===== src/rtl/depuncturer_if.sv =====
// Signal bundle between the depuncturer, the upstream coded-bit source and
// the downstream Viterbi decoder. Clock and reset are kept as plain ports on
// the design itself.
interface depuncturer_if #(
  parameter int CNT_W = 10
);

  logic             Start;
  logic [1:0]       Rate;
  logic [CNT_W-1:0] Num_Pairs;
  logic             In_Data;
  logic             In_Valid;
  logic             In_Ready;
  logic             Out_A;
  logic             Out_B;
  logic             Out_EraseA;
  logic             Out_EraseB;
  logic             Out_Valid;
  logic             Out_Ready;
  logic             Done;

  // Environment side: starts frames, supplies coded bits, accepts pairs.
  modport master (
    output Start, Rate, Num_Pairs, In_Data, In_Valid, Out_Ready,
    input  In_Ready, Out_A, Out_B, Out_EraseA, Out_EraseB, Out_Valid, Done
  );

  // Depuncturer side.
  modport slave (
    input  Start, Rate, Num_Pairs, In_Data, In_Valid, Out_Ready,
    output In_Ready, Out_A, Out_B, Out_EraseA, Out_EraseB, Out_Valid, Done
  );

endinterface


===== src/rtl/depuncturer.sv =====
// 802.11a-style depuncturer. Rebuilds the rate-1/2 (A,B) pair stream from a
// punctured hard-decision bit stream, inserting zero-valued placeholders with
// erase flags at the stolen positions. A frame is a fixed number of pairs
// announced with a single Start pulse; the puncturing pattern always starts
// at phase 0 of the period.
module depuncturer #(
  parameter int CNT_W = 10
) (
  input  logic         Clock,
  input  logic         Reset,
  depuncturer_if.slave bus
);

  typedef enum logic [1:0] {
    IDLE  = 2'd0,
    GET_A = 2'd1,
    GET_B = 2'd2,
    EMIT  = 2'd3
  } state_e;

  // Internal rate code after normalisation: 0 = 1/2, 1 = 2/3, 2 = 3/4.
  localparam logic [1:0] RATE_1_2 = 2'd0;
  localparam logic [1:0] RATE_2_3 = 2'd1;
  localparam logic [1:0] RATE_3_4 = 2'd2;

  localparam logic [CNT_W-1:0] CNT_ONE = {{(CNT_W-1){1'b0}}, 1'b1};

  state_e           state_q, state_d;
  logic [1:0]       rate_q, rate_d;
  logic [CNT_W-1:0] pairs_q, pairs_d;
  logic [CNT_W-1:0] cnt_q, cnt_d;
  logic [1:0]       phase_q, phase_d;
  logic             outA_q, outA_d;
  logic             outB_q, outB_d;
  logic             eraseA_q, eraseA_d;
  logic             eraseB_q, eraseB_d;
  logic             done_q, done_d;

  logic [1:0]       period;
  logic [1:0]       phaseInc;
  logic [1:0]       phaseNext;
  logic             eraseAHere;
  logic             eraseBHere;
  logic             eraseANext;
  logic [CNT_W-1:0] cntInc;
  logic             lastPair;

  // Puncturing pattern decode for the current phase and the phase that follows it.
  always_comb begin
    period = 2'd1;
    case (rate_q)
      RATE_2_3: period = 2'd2;
      RATE_3_4: period = 2'd3;
      default:  period = 2'd1;
    endcase

    phaseInc  = phase_q + 2'd1;
    phaseNext = (phaseInc == period) ? 2'd0 : phaseInc;

    // Phase 1 steals B at 2/3 and 3/4; phase 2 steals A at 3/4.
    eraseBHere = (rate_q != RATE_1_2) && (phase_q == 2'd1);
    eraseAHere = (rate_q == RATE_3_4) && (phase_q == 2'd2);
    eraseANext = (rate_q == RATE_3_4) && (phaseNext == 2'd2);

    cntInc   = cnt_q + CNT_ONE;
    lastPair = (cntInc == pairs_q);
  end

  // Next-state and registered-output logic; registers hold unless a handshake fires.
  always_comb begin
    state_d  = state_q;
    rate_d   = rate_q;
    pairs_d  = pairs_q;
    cnt_d    = cnt_q;
    phase_d  = phase_q;
    outA_d   = outA_q;
    outB_d   = outB_q;
    eraseA_d = eraseA_q;
    eraseB_d = eraseB_q;
    done_d   = 1'b0;

    case (state_q)
      IDLE: begin
        // In_Ready is low here, so a stale In_Valid alongside Start is never taken.
        if (bus.Start) begin
          rate_d  = (bus.Rate == 2'd3) ? RATE_1_2 : bus.Rate;
          pairs_d = (bus.Num_Pairs == '0) ? CNT_ONE : bus.Num_Pairs;
          cnt_d   = '0;
          phase_d = 2'd0;
          state_d = GET_A;
        end
      end

      GET_A: begin
        if (bus.In_Valid) begin
          outA_d   = bus.In_Data;
          eraseA_d = 1'b0;
          if (eraseBHere) begin
            outB_d   = 1'b0;
            eraseB_d = 1'b1;
            state_d  = EMIT;
          end else begin
            state_d  = GET_B;
          end
        end
      end

      GET_B: begin
        if (bus.In_Valid) begin
          outB_d   = bus.In_Data;
          eraseB_d = 1'b0;
          // Only reached without a GET_A when A is stolen in this phase.
          if (eraseAHere) begin
            outA_d   = 1'b0;
            eraseA_d = 1'b1;
          end
          state_d  = EMIT;
        end
      end

      EMIT: begin
        if (bus.Out_Ready) begin
          cnt_d   = cntInc;
          phase_d = phaseNext;
          if (lastPair) begin
            done_d  = 1'b1;
            state_d = IDLE;
          end else if (eraseANext) begin
            state_d = GET_B;
          end else begin
            state_d = GET_A;
          end
        end
      end

      default: state_d = IDLE;
    endcase
  end

  // State and datapath registers with synchronous active-low reset.
  always_ff @(posedge Clock) begin
    if (!Reset) begin
      state_q  <= IDLE;
      rate_q   <= 2'd0;
      pairs_q  <= '0;
      cnt_q    <= '0;
      phase_q  <= 2'd0;
      outA_q   <= 1'b0;
      outB_q   <= 1'b0;
      eraseA_q <= 1'b0;
      eraseB_q <= 1'b0;
      done_q   <= 1'b0;
    end else begin
      state_q  <= state_d;
      rate_q   <= rate_d;
      pairs_q  <= pairs_d;
      cnt_q    <= cnt_d;
      phase_q  <= phase_d;
      outA_q   <= outA_d;
      outB_q   <= outB_d;
      eraseA_q <= eraseA_d;
      eraseB_q <= eraseB_d;
      done_q   <= done_d;
    end
  end

  assign bus.In_Ready   = (state_q == GET_A) || (state_q == GET_B);
  assign bus.Out_Valid  = (state_q == EMIT);
  assign bus.Out_A      = outA_q;
  assign bus.Out_B      = outB_q;
  assign bus.Out_EraseA = eraseA_q;
  assign bus.Out_EraseB = eraseB_q;
  assign bus.Done       = done_q;

endmodule


===== src/flat_wrapper.sv =====
// flat-port wrapper written by rule: the top's interface ports become plain ports
module depuncturer_flat 
#(
  parameter int CNT_W = 10
)
  (Clock, Reset, bus_Start, bus_Rate, bus_Num_Pairs, bus_In_Data, bus_In_Valid, bus_Out_Ready, bus_In_Ready, bus_Out_A, bus_Out_B, bus_Out_EraseA, bus_Out_EraseB, bus_Out_Valid, bus_Done);
  depuncturer_if #(.CNT_W(CNT_W)) bus_i ();
  input  logic Clock;
  input  logic Reset;
  input wire logic [$bits(bus_i.Start)-1:0] bus_Start;
  input wire logic [$bits(bus_i.Rate)-1:0] bus_Rate;
  input wire logic [$bits(bus_i.Num_Pairs)-1:0] bus_Num_Pairs;
  input wire logic [$bits(bus_i.In_Data)-1:0] bus_In_Data;
  input wire logic [$bits(bus_i.In_Valid)-1:0] bus_In_Valid;
  input wire logic [$bits(bus_i.Out_Ready)-1:0] bus_Out_Ready;
  output wire logic [$bits(bus_i.In_Ready)-1:0] bus_In_Ready;
  output wire logic [$bits(bus_i.Out_A)-1:0] bus_Out_A;
  output wire logic [$bits(bus_i.Out_B)-1:0] bus_Out_B;
  output wire logic [$bits(bus_i.Out_EraseA)-1:0] bus_Out_EraseA;
  output wire logic [$bits(bus_i.Out_EraseB)-1:0] bus_Out_EraseB;
  output wire logic [$bits(bus_i.Out_Valid)-1:0] bus_Out_Valid;
  output wire logic [$bits(bus_i.Done)-1:0] bus_Done;
  assign bus_i.Start = bus_Start;
  assign bus_i.Rate = bus_Rate;
  assign bus_i.Num_Pairs = bus_Num_Pairs;
  assign bus_i.In_Data = bus_In_Data;
  assign bus_i.In_Valid = bus_In_Valid;
  assign bus_i.Out_Ready = bus_Out_Ready;
  assign bus_In_Ready = bus_i.In_Ready;
  assign bus_Out_A = bus_i.Out_A;
  assign bus_Out_B = bus_i.Out_B;
  assign bus_Out_EraseA = bus_i.Out_EraseA;
  assign bus_Out_EraseB = bus_i.Out_EraseB;
  assign bus_Out_Valid = bus_i.Out_Valid;
  assign bus_Done = bus_i.Done;
  depuncturer #(.CNT_W(CNT_W)) u_core (.Clock(Clock), .Reset(Reset), .bus(bus_i));
endmodule

===== config.mk =====
export PLATFORM = asap7
export DESIGN_NAME = depuncturer_flat
export DESIGN_NICKNAME = d
export VERILOG_FILES = /design/src/rtl/depuncturer_if.sv /design/src/rtl/depuncturer.sv /design/src/flat_wrapper.sv
export SDC_FILE = /design/constraint.sdc
export NUM_CORES = 1
export LEC_CHECK = 0
export ABC_AREA = 1
export BUFFER_PORTS_ARGS = -buffer_cell BUFx2_ASAP7_75t_R
export CAP_MARGIN = 20
export CORE_ASPECT_RATIO = 1.75
export CORE_MARGIN = 1.2
export CORE_UTILIZATION = 41
export CORNER = BC
export CTS_CLUSTER_SIZE = 12
export DETAILED_ROUTE_END_ITERATION = 7
export GPL_TIMING_DRIVEN = 0
export PLACE_DENSITY = 0.72
export SYNTH_ARGS = -nofsm -noshare
export SYNTH_HDL_FRONTEND = slang
export SYNTH_SLANG_ARGS = --single-unit

===== constraint.sdc =====
# times in ps, capacitances in fF
create_clock -name Clock -period 610 [get_ports Clock]
set_input_delay 91.5 -clock Clock [delete_from_list [all_inputs] [get_ports Clock]]
set_output_delay 91.5 -clock Clock [all_outputs]
set_load 0.5 [all_outputs]

; ---- Word-level counts from Yosys, hierarchy flattened
; Index checks and enable logic that the tools add are counted.
[word_totals]
regBits = 31
inputBits = 18
[op_classes]
muxes = 33
eq_ne = 17
addsub = 2
reduce_logical = 15
[op_table]
columns = cell, n
row1 = $mux 10, 3
row2 = $mux 2, 10
row3 = $pmux 10 s2, 1
row4 = $eq 2x2->1 const B, 6
row5 = $mux 1, 12
row6 = $reduce_and 4->1, 3
row7 = $add 10x1->10 const B, 1
row8 = $eq 10x10->1, 1
row9 = $logic_not 10->1, 1
row10 = $ne 2x2->1 const B, 4
row11 = $pmux 1 s2, 4
row12 = $pmux 2 s2, 2
row13 = $pmux 2 s4, 1
row14 = $eq 2x1->1 const B, 3
row15 = $reduce_and 3->1, 2
row16 = $reduce_bool 2->1, 3
row17 = $ne 2x1->1 const B, 2
row18 = $logic_and 1x1->1, 3
row19 = $add 2x1->2 const B, 1
row20 = $eq 2x2->1, 1
row21 = $logic_not 2->1, 1
row22 = $reduce_and 2->1, 1
row23 = $logic_or 1x1->1, 1

; ---- Longest topological paths before layout
; Gate-level depths: netlist of the first run.
[logic_depth]
ltp_word = 10
mapped_depth = 12
mapped_depth_nobuf = 12

; ---- Worst setup path before layout of the first run
; OpenSTA, ideal clock, no wires.
[synth_timing]
path_kind = input to register
from = input bus_Start
to = register u_core.state_q[0]
arrival_time_ps = 206.1
setup_slack_ps = 389.9
required_ps = 596.0
cell_stages = 8
path_buffers = 1
cell_sequence = AND3x1 BUFx2 NOR2x1 INVx2 NOR2x1 AOI21x1 OAI21x1 AOI21x1
[synth_via]
elab_chain_cells = 2
[synth_rtl]
columns = element, line
row1 = "start, declared", flat_wrapper.sv:10  ; input wire logic [$bits(bus_i.Start)-1:0] bus_Start;
row2 = $ne 2x2->1 (no line), -
row3 = $reduce_and 4->1 (no line), -
row4 = "end signal, assigned", depuncturer.sv:154  ; state_q <= state_d;
row5 = "end, declared", depuncturer.sv:28  ; state_e state_q, state_d;
; No other way between the ends.
; A chain may end at the register's enable or synchronous reset.

; ---- Worst setup path after layout of the first run
[layout_timing]
from = register u_core.state_q[0]
to = output bus_In_Ready
[layout_via]
elab_chain_cells = 2
elab_cells_between_ends = 3
classes_between = 2 x eq/ne / 1 x reduce/logical
[layout_rtl]
columns = element, line
row1 = $eq 2x1->1 or $eq 2x2->1 (tied branches), depuncturer.sv:167  ; assign bus.In_Ready = (state_q == GET_A) || (state_q == GET_B);
row2 = $logic_or 1x1->1 (*), depuncturer.sv:167
row3 = "end, declared", flat_wrapper.sv:16  ; output wire logic [$bits(bus_i.In_Ready)-1:0] bus_In_Ready;
; Mark *: on every way between the ends. The rest lies on a longest branch, timed or not.

==> impl_metrics.csv, run 1 <==
group,metric,value,unit
clock_network,cts.repair.resized,0,
finish,final_cells,321,
global_route,grt.m3_usage,0.116,
logic_synthesis,ys_ff_latch,31,
placed_design,portBuffers,24,
sta,finalMaxSlewViolations,0,
setup_path,cp-start-kind,"register",
floorplan,io_pins,25,
routing,drc,0,
routing,via_per_inst,5.39,
hold_path,hp-class,"reg2reg",
sta,fin_crit_sh,0.375,
setup_path,path_class,"reg2out",
routing,ant_nets,0,
global_route,m4_usage,0.0243,
sta,max_freq,4.37,GHz
clock_network,h-tree-depth,2,
floorplan,rows,38,
setup_path,end_kind,"output port",
sta,rsz0062_at_grt,"false",
sta,hold_viol,0,
setup_path,worstPathArrival,137,ps
logic_synthesis,ys_warn_count,1,
floorplan,die_area,111,um2
logic_synthesis,syn-num-nets,231,
pwr,p_leak,18.3,nW
sta,fin_worst_skew,2.39,ps
placed_design,gp_congestion,0.506,
setup_path,path_max_fanout,7,
sta,setup-violations-final,0,
finish,area_delta_synth_final,17.5,%
global_route,grt_max_degree,11,
sta,setup_tns,0,ps
routing,dr.pass1.iters,2,
run,maxCapViolCount,0,
clock_network,hold_buffers,0,
floorplan,die_y,13.0,um
clock_network,cts.sinks,31,
placed_design,dp_cells,313,
clock_network,root_buffer,"BUFx2",
clock_network,numCtsBuffers,5,
pwr,peakVddDrop,1640,uV
clock_network,path_clk_slew,21,ps
floorplan,core_area,61.5,um2
setup_path,required,519,ps
routing,drt_wl_total,424,um
global_route,grt_pass1_wl,744,um
finish,num_antenna_cells,0,
finish,utilization,0.507,
floorplan,start_util,0.431,
global_route,grt_pass1_vias,1777,
outcome,outcome,"finished clean",
floorplan,die_w,8.48,um
finish,nets,262,
sta,relSlewSlack,0.838,
global_route,overflow,0,
logic_synthesis,syn_avg_cell_area,0.125,um2
global_route,top_usage_layer,"M3",
finish,nFillCells,352,
clock_network,cts_buffer_depth,2,
sta,tightest_slew,52.0,ps
pwr,p_per_area,8720,nW/um2
routing,routed_wire_length_per_instance,1.32,um
logic_synthesis,synth_cells,213,
logic_synthesis,synth_area_leader_cell,"DFFHQNx1",
finish,final_cell_mix,"INVx1, BUFx2, DFFHQNx1, NAND2x1, NOR2x1",
placed_design,hpwl,352,um
logic_synthesis,synth_cell_types,25,
global_route,grt_usage,0.0544,
logic_synthesis,synth_top_area_frac,0.341,
sta,period_minus_slack,229,ps
logic_synthesis,synth-seq-area-share,0.341,
clock_network,clk_latency,37,ps
routing,vias,1729,
clock_network,postCtsSetupRepairBufs,0,
clock_network,tritoncts,"built",
routing,drtIter0Drc,49,
finish,final_common_cell,"INVx1",
logic_synthesis,ys_top_cells_by_area,"DFFHQNx1, XOR2x2, INVx1, NAND2x1, NOR2x1",
global_route,gr-usage-m2,0.0983,
finish,layout-drive-gt1-share,0.367,
logic_synthesis,synth_area,26.5,um2
logic make-up after synthesis:
logic type / synth area share
DFF: 0.341
buffers and inverters: 0.0835
xor gates and xnor gates: 0.0918
and+or+nand+nor: 0.241
AOI/OAI and AO/OA: 0.243
flip-flops by register name (all words and copies together), names as in the netlist:
register               flops
u_core.bus.Out_EraseA      1
u_core.bus.Done            1
u_core.bus.Out_EraseB      1
u_core.bus.Out_A           1
u_core.cnt_q              10
u_core.bus.Out_B           1
u_core.state_q             2
u_core.phase_q             2
u_core.pairs_q            10
u_core.rate_q              2
final timing paths:
check | startpoint | endpoint | slack [ps] | depth (start not counted)
worst min-delay path | u_core.bus.Out_EraseA | u_core.bus.Out_EraseA | 41 | 1
worst max-delay path | u_core.state_q[0] | bus_In_Ready | 381 | 3
worst max register to register | u_core.cnt_q[0] | u_core.state_q[0] | 384 | 10
worst min register to register | u_core.bus.Out_EraseA | u_core.bus.Out_EraseA | 41 | 1
synth_stat cells:
master / count
INVx1: 38
DFFHQNx1: 31
NAND2x1: 17
NOR2x1: 16
OA21x2: 13
XOR2x2: 12
AND2x2: 11
AO21x1: 10
AOI21x1: 7
OA211x2: 7
OAI21x1: 7
BUFx2: 6
AND3x1: 5
AO22x1: 5
AO32x1: 5
NAND3x1: 5
NAND2x2: 3
NOR2x2: 3
AND4x1: 2
AOI221x1: 2
INVx2: 2
OR5x1: 2
XOR2x1: 2
AOI22x1: 1
XNOR2x2: 1
worst max-delay path, stage by stage (launching register included):
cell and delay (ps):
DFFHQNx1 38, BUFx2 22, XOR2x2 28, BUFx2 13
metal layers:
layer	share of wire	wire [um]
M2	0.36	152
M3	0.53	223
M4	0.071	30
M5	0.040	17
M6	0	0
M7	0	0
through the flow:
step	power [mW]	hold WS [ps]	area (um2)	setup slack, ps
global route	0.284	42.4	31.2	373
floorplan	0.212	38.9	26.5	390
finish	0.272	41.4	31.2	381
detailed placement	0.229	41.2	30.5	367
CTS	0.274	41.7	31.2	379
global placement	0.229	40.6	30.5	366
final cells by class:
| cell class | instances | area [um2] | share of cell area |
|---|---|---|---|
| buffer | 6 | 0.437 | 0.0140 |
| inverter | 40 | 1.78 | 0.0571 |
| sequential | 31 | 9.04 | 0.290 |
| tap | 76 | 2.22 | 0.0711 |
| multi-input combinational | 136 | 15.3 | 0.490 |
| timing repair buffer | 24 | 1.75 | 0.0561 |
| clock buffer | 8 | 0.671 | 0.0215 |
where the power goes:
part	leakage, nW	switching, mW	internal [mW]
combinational	12.8	0.0608	0.0537
clock	0.435	0.0258	0.0209
sequential	5.06	0.0104	0.100
Power figures use the tool's default switching activity.
==> inputs of run 2 (changes only) <==
--- a/config.mk
+++ b/config.mk
@@ -5,7 +5,7 @@
 export SDC_FILE = /design/constraint.sdc
 export NUM_CORES = 1
 export LEC_CHECK = 0
-export ABC_AREA = 1
+export ABC_AREA = 0
 export BUFFER_PORTS_ARGS = -buffer_cell BUFx2_ASAP7_75t_R
 export CAP_MARGIN = 20
 export CORE_ASPECT_RATIO = 1.75
@@ -15,7 +15,7 @@
 export CTS_CLUSTER_SIZE = 12
 export DETAILED_ROUTE_END_ITERATION = 7
 export GPL_TIMING_DRIVEN = 0
-export PLACE_DENSITY = 0.72
+export PLACE_DENSITY = 0.75
 export SYNTH_ARGS = -nofsm -noshare
 export SYNTH_HDL_FRONTEND = slang
 export SYNTH_SLANG_ARGS = --single-unit
==> constraint.sdc (replaced) <==
# times in ps, capacitances in fF
create_clock -name Clock -period 210 [get_ports Clock]
set_input_delay 31.5 -clock Clock [delete_from_list [all_inputs] [get_ports Clock]]
set_output_delay 31.5 -clock Clock [all_outputs]
set_load 0.5 [all_outputs]
==> run 2 against run 1 <==
The run now ends with setup timing unresolved. Critical path depth is 4 higher. Core utilization is 0.27 points higher. First-iteration DRC count down 14%. Synthesized cell count grew 0.47%. Cell count up 2.8%. Area after synthesis increased by 1.9%. Largest cell class unchanged. Global-route usage is 0.43 points higher. Sequential share of layout area down 1.0 points. Die area up 1.5%. Power grew to 2.9 times the previous value. Clock skew is 1.6 ps higher. Flip-flop and latch count unchanged.
==> impl_metrics.csv, run 2 <==
group,metric,value,unit
run,maxCapViolCount,0,
clock_network,tritoncts,"built",
global_route,overflow,0,
logic_synthesis,ys_warn_count,1,
logic_synthesis,synth_simple_gate_area_frac,0.270,
logic_synthesis,synth_xor_area_frac,0.107,
finish,final_cell_mix,"BUFx2, DFFHQNx1, INVx1, NAND2x1, OA21x2",
setup_path,cpMostUsedCell,"OR3x2",
routing,drc,0,
hold_path,min_delay_path_depth,3,
sta,fin_worst_skew,4.02,ps
setup_path,path_max_fanout,5,
finish,area_delta_synth_final,20.0,%
finish,layout-drive-gt1-share,0.444,
finish,final_common_cell,"BUFx2",
clock_network,h-tree-depth,2,
sta,fin_crit_sh,1.03,
finish,nFillCells,342,
routing,drt_wl_total,506,um
routing,vias,1981,
floorplan,start_util,0.425,
routing,ant_nets,0,
routing,drtIter0Drc,42,
sta,hold_viol,0,
sta,relSlewSlack,0.775,
logic_synthesis,synth_cell_types,31,
logic_synthesis,syn_avg_cell_area,0.126,um2
clock_network,clk_latency,38,ps
logic_synthesis,synth_top_cells_by_count,"DFFHQNx1, INVx1, NAND2x1",
setup_path,rrSetupSlack,-7,ps
placed_design,portBuffers,23,
logic_synthesis,ys_top_cells_by_area,"DFFHQNx1, OA21x2, OA211x2, NAND2x1, XNOR2x2",
pwr,peakVddDrop,4860,uV
logic_synthesis,synth-seq-area-share,0.334,
logic_synthesis,syn-num-nets,232,
placed_design,gp_congestion,0.502,
setup_path,slowest_delay,46,ps
sta,finalWorstSetupSlack,-7.02,ps
setup_path,required,239,ps
logic_synthesis,post-synth-top-count-cell,"DFFHQNx1",
setup_path,worstPathArrival,246,ps
clock_network,numCtsBuffers,5,
outcome,outcome,"complete, but fails checks",
sta,period_minus_slack,217,ps
logic_synthesis,synth_compound_area_frac,0.223,
placed_design,dp_cells,315,
clock_network,root_buffer,"BUFx2",
floorplan,die_w,8.54,um
setup_path,path_class,"reg2reg",
global_route,grt_max_degree,11,
floorplan,io_pins,25,
routing,dr.pass1.iters,4,
hold_path,holdPathEnd,"u_core.pairs_q[0]",
setup_path,slowest_stage,"DFFHQNx2",
clock_network,path_clk_slew,24,ps
finish,nets,269,
logic_synthesis,synth_adder_area_share,0,
sta,hold_slack,10.3,ps
logic_synthesis,ys.flop_type,"DFFHQNx1",
setup_path,timing.rr.start,"u_core.cnt_q[1]",
logic_synthesis,synth_area_leader_cell,"DFFHQNx1",
finish,top_regs,"u_core.cnt_q x10, u_core.pairs_q x10",
hold_path,hold_start,"bus_Num_Pairs[0]",
pwr,p_leak,21.2,nW
placed_design,hpwl,384,um
routing,routed_wire_length_per_instance,1.53,um
setup_path,cp-start-kind,"register",
sta,finalMaxSlewViolations,0,
sta,setup-violations-final,3,
sta,rsz0062_at_grt,"true",
global_route,grt_pass1_vias,1975,
logic_synthesis,ys_ff_latch,31,
outcome,violations,"setup timing",
floorplan,rows,39,
finish,num_antenna_cells,0,
logic_synthesis,synth_area,27.0,um2
pwr,p_per_area,24400,nW/um2
finish,ff_latch_area,9.08,um2
floorplan,core_area,63.7,um2
logic_synthesis,synth_cells,214,
clock_network,cts_buffer_depth,2,
placed_design,pre_cts_slack,-24.3,ps
finish,multi_input_area,16.2,um2
hold_path,hp-class,"in2reg",
floorplan,die_area,112,um2
setup_path,end_kind,"register",
finish,final_cells,330,
clock_network,cts.sinks,31,
setup_path,path_cells,"BUFx3 -> OR3x2 -> OR2x4 -> XNOR2x2 -> OR4x1 -> OR3x2 -> NOR3x1",
setup_path,r2r_cells,7,
setup_path,r2r-end,"u_core.bus.Done",
global_route,grt_pass1_wl,838,um
logic_synthesis,synth_top_area_frac,0.334,
floorplan,die_y,13.1,um
logic_synthesis,synth_comb_area_leader,"simple AND/OR/NAND/NOR gates",
logic_synthesis,async_flop_share,0,
global_route,grt_usage,0.0587,
routing,via_per_inst,6.00,
sta,max_freq,4.61,GHz
sta,tightest_slew,71.9,ps
run 2: cell types whose count changed after synthesis, sizes merged, moves of 5 or more:
cell	change
AND2	-5
AND3	+6
AO22	-5
BUF	+5
INV	-18
NOR2	-9
OA211	+6
OR3	+9
OR4	+10
XNOR2	+9
XOR2	-6
run 2: cells by family after synthesis:
logic type / Yosys count
and+or+nand+nor: 76
AOI/OAI and AO/OA: 56
xor gates and xnor gates: 18
buffers and inverters: 33
DFF: 31
run 2: final cells by class:
cell class | count | share of cell area
repair buffers | 31 | 0.0732
well taps | 78 | 0.0701
inverters | 22 | 0.0296
clock buffers | 8 | 0.0243
multi-input cells | 150 | 0.500
flip-flops and latches | 31 | 0.280
plain buffers | 10 | 0.0225
run 2: worst max-delay path: cells and delay by family (launching register included):
family        cells  cell delay (ps)
simple gates      5              122
flops             1               46
xor+xnor          1               19
buf+inv           1               20
run 2: power breakdown:
group          internal (mW)  switching (mW)
Clock                 0.0814          0.0786
Sequential             0.275          0.0228
Combinational          0.175           0.160
Total                  0.532           0.261
run 2: worst max-delay path by stage:
stage	slack [ps]	start	cells after the start	to
CTS	-9	u_core.cnt_q[3]	7	u_core.bus.Done
floorplan	-12	u_core.cnt_q[1]	7	u_core.state_q[0]
global route	-12	u_core.cnt_q[3]	6	u_core.bus.Done
detailed placement	-24	u_core.cnt_q[2]	7	u_core.state_q[0]
global placement	-24	u_core.cnt_q[2]	7	u_core.state_q[0]
finish	-7	u_core.cnt_q[1]	7	u_core.bus.Done
run 2: metal layers:
metal,wire (um),GRT usage,up-vias
M7,0,0,-
M6,0,0,0
M5,15,0.0236,0
M4,39,0.0177,12
M3,280,0.132,81
M2,171,0.109,1067
M1,-,-,821
run 2: repair_timing:
| action | 4_1_cts | 5_1_grt |
|---|---|---|
| pin swaps | 6 | 4 |
| setup buffers | 8 | 0 |
| setup endpoints to repair | 3 | 3 |
| hold buffers | 0 | 0 |
| gates resized for setup | 2 | 0 |
| gates cloned | 0 | 0 |
run 2: metrics by stage:
step / setup TNS [ps] / power, mW / util / instance area (um2)
after CTS: -20.6 / 0.797 / 0.511 / 32.5
after detailed placement: -70.1 / 0.641 / 0.487 / 31.0
after global placement: -67.6 / 0.640 / 0.487 / 31.0
final: -12.9 / 0.793 / 0.510 / 32.5
after global routing: -25.1 / 0.819 / 0.510 / 32.5
after floorplan: -35.6 / 0.594 / - / 27.1
==> inputs of run 3 (changes only) <==
--- a/config.mk
+++ b/config.mk
@@ -10,12 +10,12 @@
 export CAP_MARGIN = 20
 export CORE_ASPECT_RATIO = 1.75
 export CORE_MARGIN = 1.2
-export CORE_UTILIZATION = 41
+export CORE_UTILIZATION = 40
 export CORNER = BC
 export CTS_CLUSTER_SIZE = 12
 export DETAILED_ROUTE_END_ITERATION = 7
 export GPL_TIMING_DRIVEN = 0
-export PLACE_DENSITY = 0.75
+export PLACE_DENSITY = 0.73
 export SYNTH_ARGS = -nofsm -noshare
 export SYNTH_HDL_FRONTEND = slang
 export SYNTH_SLANG_ARGS = --single-unit
==> run 3 against run 2 <==
The flow still finishes with violations (setup timing). Non-clock buffer count grew 1. Flip-flop and latch count is the same. Wire length grew 0.59%. Largest power group unchanged. Critical path type unchanged. Combinational power is essentially flat.
==> impl_metrics.csv, run 3 (synthesized netlist as in run 2, its figures left out) <==
group,metric,value,unit
global_route,grt_pass1_vias,1920,
floorplan,rows,39,
clock_network,cts_buffer_depth,2,
pwr,p_int,511,uW
finish,ff_latch_area,9.08,um2
global_route,grt_pass1_wl,834,um
pwr,p_clk_frac,0.180,
global_route,grt_max_degree,11,
sta,fin_worst_skew,3.27,ps
finish,nets,270,
finish,num_antenna_cells,0,
setup_path,path_class,"reg2reg",
finish,layout-drive-gt1-share,0.447,
hold_path,hp-class,"in2reg",
setup_path,required,239,ps
clock_network,h-tree-depth,2,
setup_path,timing.rr.start,"u_core.cnt_q[3]",
floorplan,core_area,64.8,um2
sta,period_minus_slack,215,ps
clock_network,cts.sinks,31,
finish,final_cell_mix,"BUFx2, DFFHQNx1, INVx1, NAND2x1, OA21x2",
clock_network,root_buffer,"BUFx2",
finish,final_common_cell,"BUFx2",
clock_network,numCtsBuffers,5,
finish,nFillCells,355,
routing,drt_wl_total,509,um
finish,fin_area,32.4,um2
sta,relSlewSlack,0.770,
setup_path,r2r-end,"u_core.bus.Done",
sta,rsz0062_at_grt,"true",
routing,vias,1991,
setup_path,r2r_cells,6,
global_route,grt_usage,0.0563,
setup_path,path_max_fanout,5,
clock_network,path_clk_slew,23,ps
pwr,switchingPower,262,uW
routing,drtIter0Drc,61,
outcome,outcome,"complete, but fails checks",
floorplan,die_w,8.62,um
pwr,sw_frac_of_total,0.338,
placed_design,pre_cts_slack,-23.2,ps
sta,setup-violations-final,3,
placed_design,gp_congestion,0.502,
routing,drc,0,
hold_path,hold_start,"bus_Num_Pairs[0]",
setup_path,end_kind,"register",
run,maxCapViolCount,0,
setup_path,worstPathArrival,244,ps
sta,hold_viol,0,
finish,multi_input_area,16.2,um2
routing,via_per_inst,6.02,
pwr,seqPwrFrac,0.386,
sta,setup_tns,-8.98,ps
sta,finalMaxSlewViolations,0,
finish,top_regs,"u_core.cnt_q x10, u_core.pairs_q x10",
sta,fin_crit_sh,1.03,
sta,finalWorstSetupSlack,-5.37,ps
placed_design,dpl_cell_area,31.0,um2
clock_network,tritoncts,"built",
setup_path,cp-start-kind,"register",
sta,max_freq,4.64,GHz
pwr,p_leak,21.3,nW
placed_design,portBuffers,23,
routing,ant_nets,0,
hold_path,min_delay_path_depth,3,
routing,dr.pass1.iters,4,
placed_design,hpwl,384,um
hold_path,holdPathEnd,"u_core.pairs_q[0]",
routing,routed_wire_length_per_instance,1.54,um
finish,area_delta_synth_final,19.9,%
floorplan,die_area,114,um2
pwr,peakVddDrop,4540,uV
sta,tightest_slew,73.4,ps
outcome,violations,"setup timing",
floorplan,io_pins,25,
clock_network,hold_buffers,0,
clock_network,clk_latency,38,ps
pwr,p_per_area,23800,nW/um2
floorplan,die_y,13.3,um
pwr,combPwrFrac,0.434,
global_route,overflow,0,
floorplan,start_util,0.417,
setup_path,rrSetupSlack,-5,ps
## run 3: area by class of cell
class	instances	share of cell area
Buffer	10	0.0225
Inverter	22	0.0297
Multi-Input combinational cell	150	0.501
Timing Repair Buffer	32	0.0760
Tap cell	78	0.0701
Sequential cell	31	0.280
Clock buffer	8	0.0207
## run 3: timing repair
action                                  CTS  global route
setup buffers                             8             1
endpoints found under the setup margin    3             3
resized for setup                         2             0
pin swaps                                 6             3
## run 3: critical path, stage by stage, from the launching register on
cell,delay [ps]
DFFHQNx2,45
OR5x1,44
OR4x2,38
XNOR2x1,16
OR4x1,23
OR3x2,27
NOR3x1,11
## run 3: through the flow
step / hold slack [ps] / total power [mW] / util / instances
2_1_floorplan: 38.9 / 0.594 / - / 214
3_3_place_gp: 44.1 / 0.640 / 0.479 / 315
3_5_place_dp: 45.6 / 0.641 / 0.479 / 315
4_1_cts: 9.88 / 0.775 / 0.500 / 331
5_1_grt: 9.48 / 0.798 / 0.500 / 331
6_report: 10.0 / 0.773 / 0.500 / 331
## run 3: how the worst max path moves through the flow
stage / from / cells past startpoint / to / slack [ps]
after floorplan: u_core.cnt_q[1] / 7 / u_core.state_q[0] / -12
after global placement: u_core.cnt_q[2] / 7 / u_core.state_q[0] / -23
after detailed placement: u_core.cnt_q[2] / 7 / u_core.state_q[0] / -23
after CTS: u_core.cnt_q[3] / 7 / u_core.bus.Done / -8
after global routing: u_core.cnt_q[3] / 6 / u_core.bus.Done / -8
final: u_core.cnt_q[3] / 6 / u_core.bus.Done / -5
## run 3: power by group through the flow
stage / combinational [mW] / clock, mW / sequential (mW)
after global placement: 0.332 / 0 / 0.308
after detailed placement: 0.333 / 0 / 0.308
final: 0.335 / 0.139 / 0.298
after global routing: 0.350 / 0.148 / 0.300
after floorplan: 0.288 / 0 / 0.306
after CTS: 0.336 / 0.140 / 0.298
## run 3: metal layers
metal / part of all wire / wire length (um) / GRT usage / vias to the layer above
M1: - / - / - / 822
M2: 0.38 / 195 / 0.102 / 1087
M3: 0.54 / 276 / 0.130 / 75
M4: 0.049 / 25 / 0.0168 / 7
M5: 0.024 / 12 / 0.0225 / 0
M6: 0 / 0 / 0 / 0
M7: 0 / 0 / 0 / -
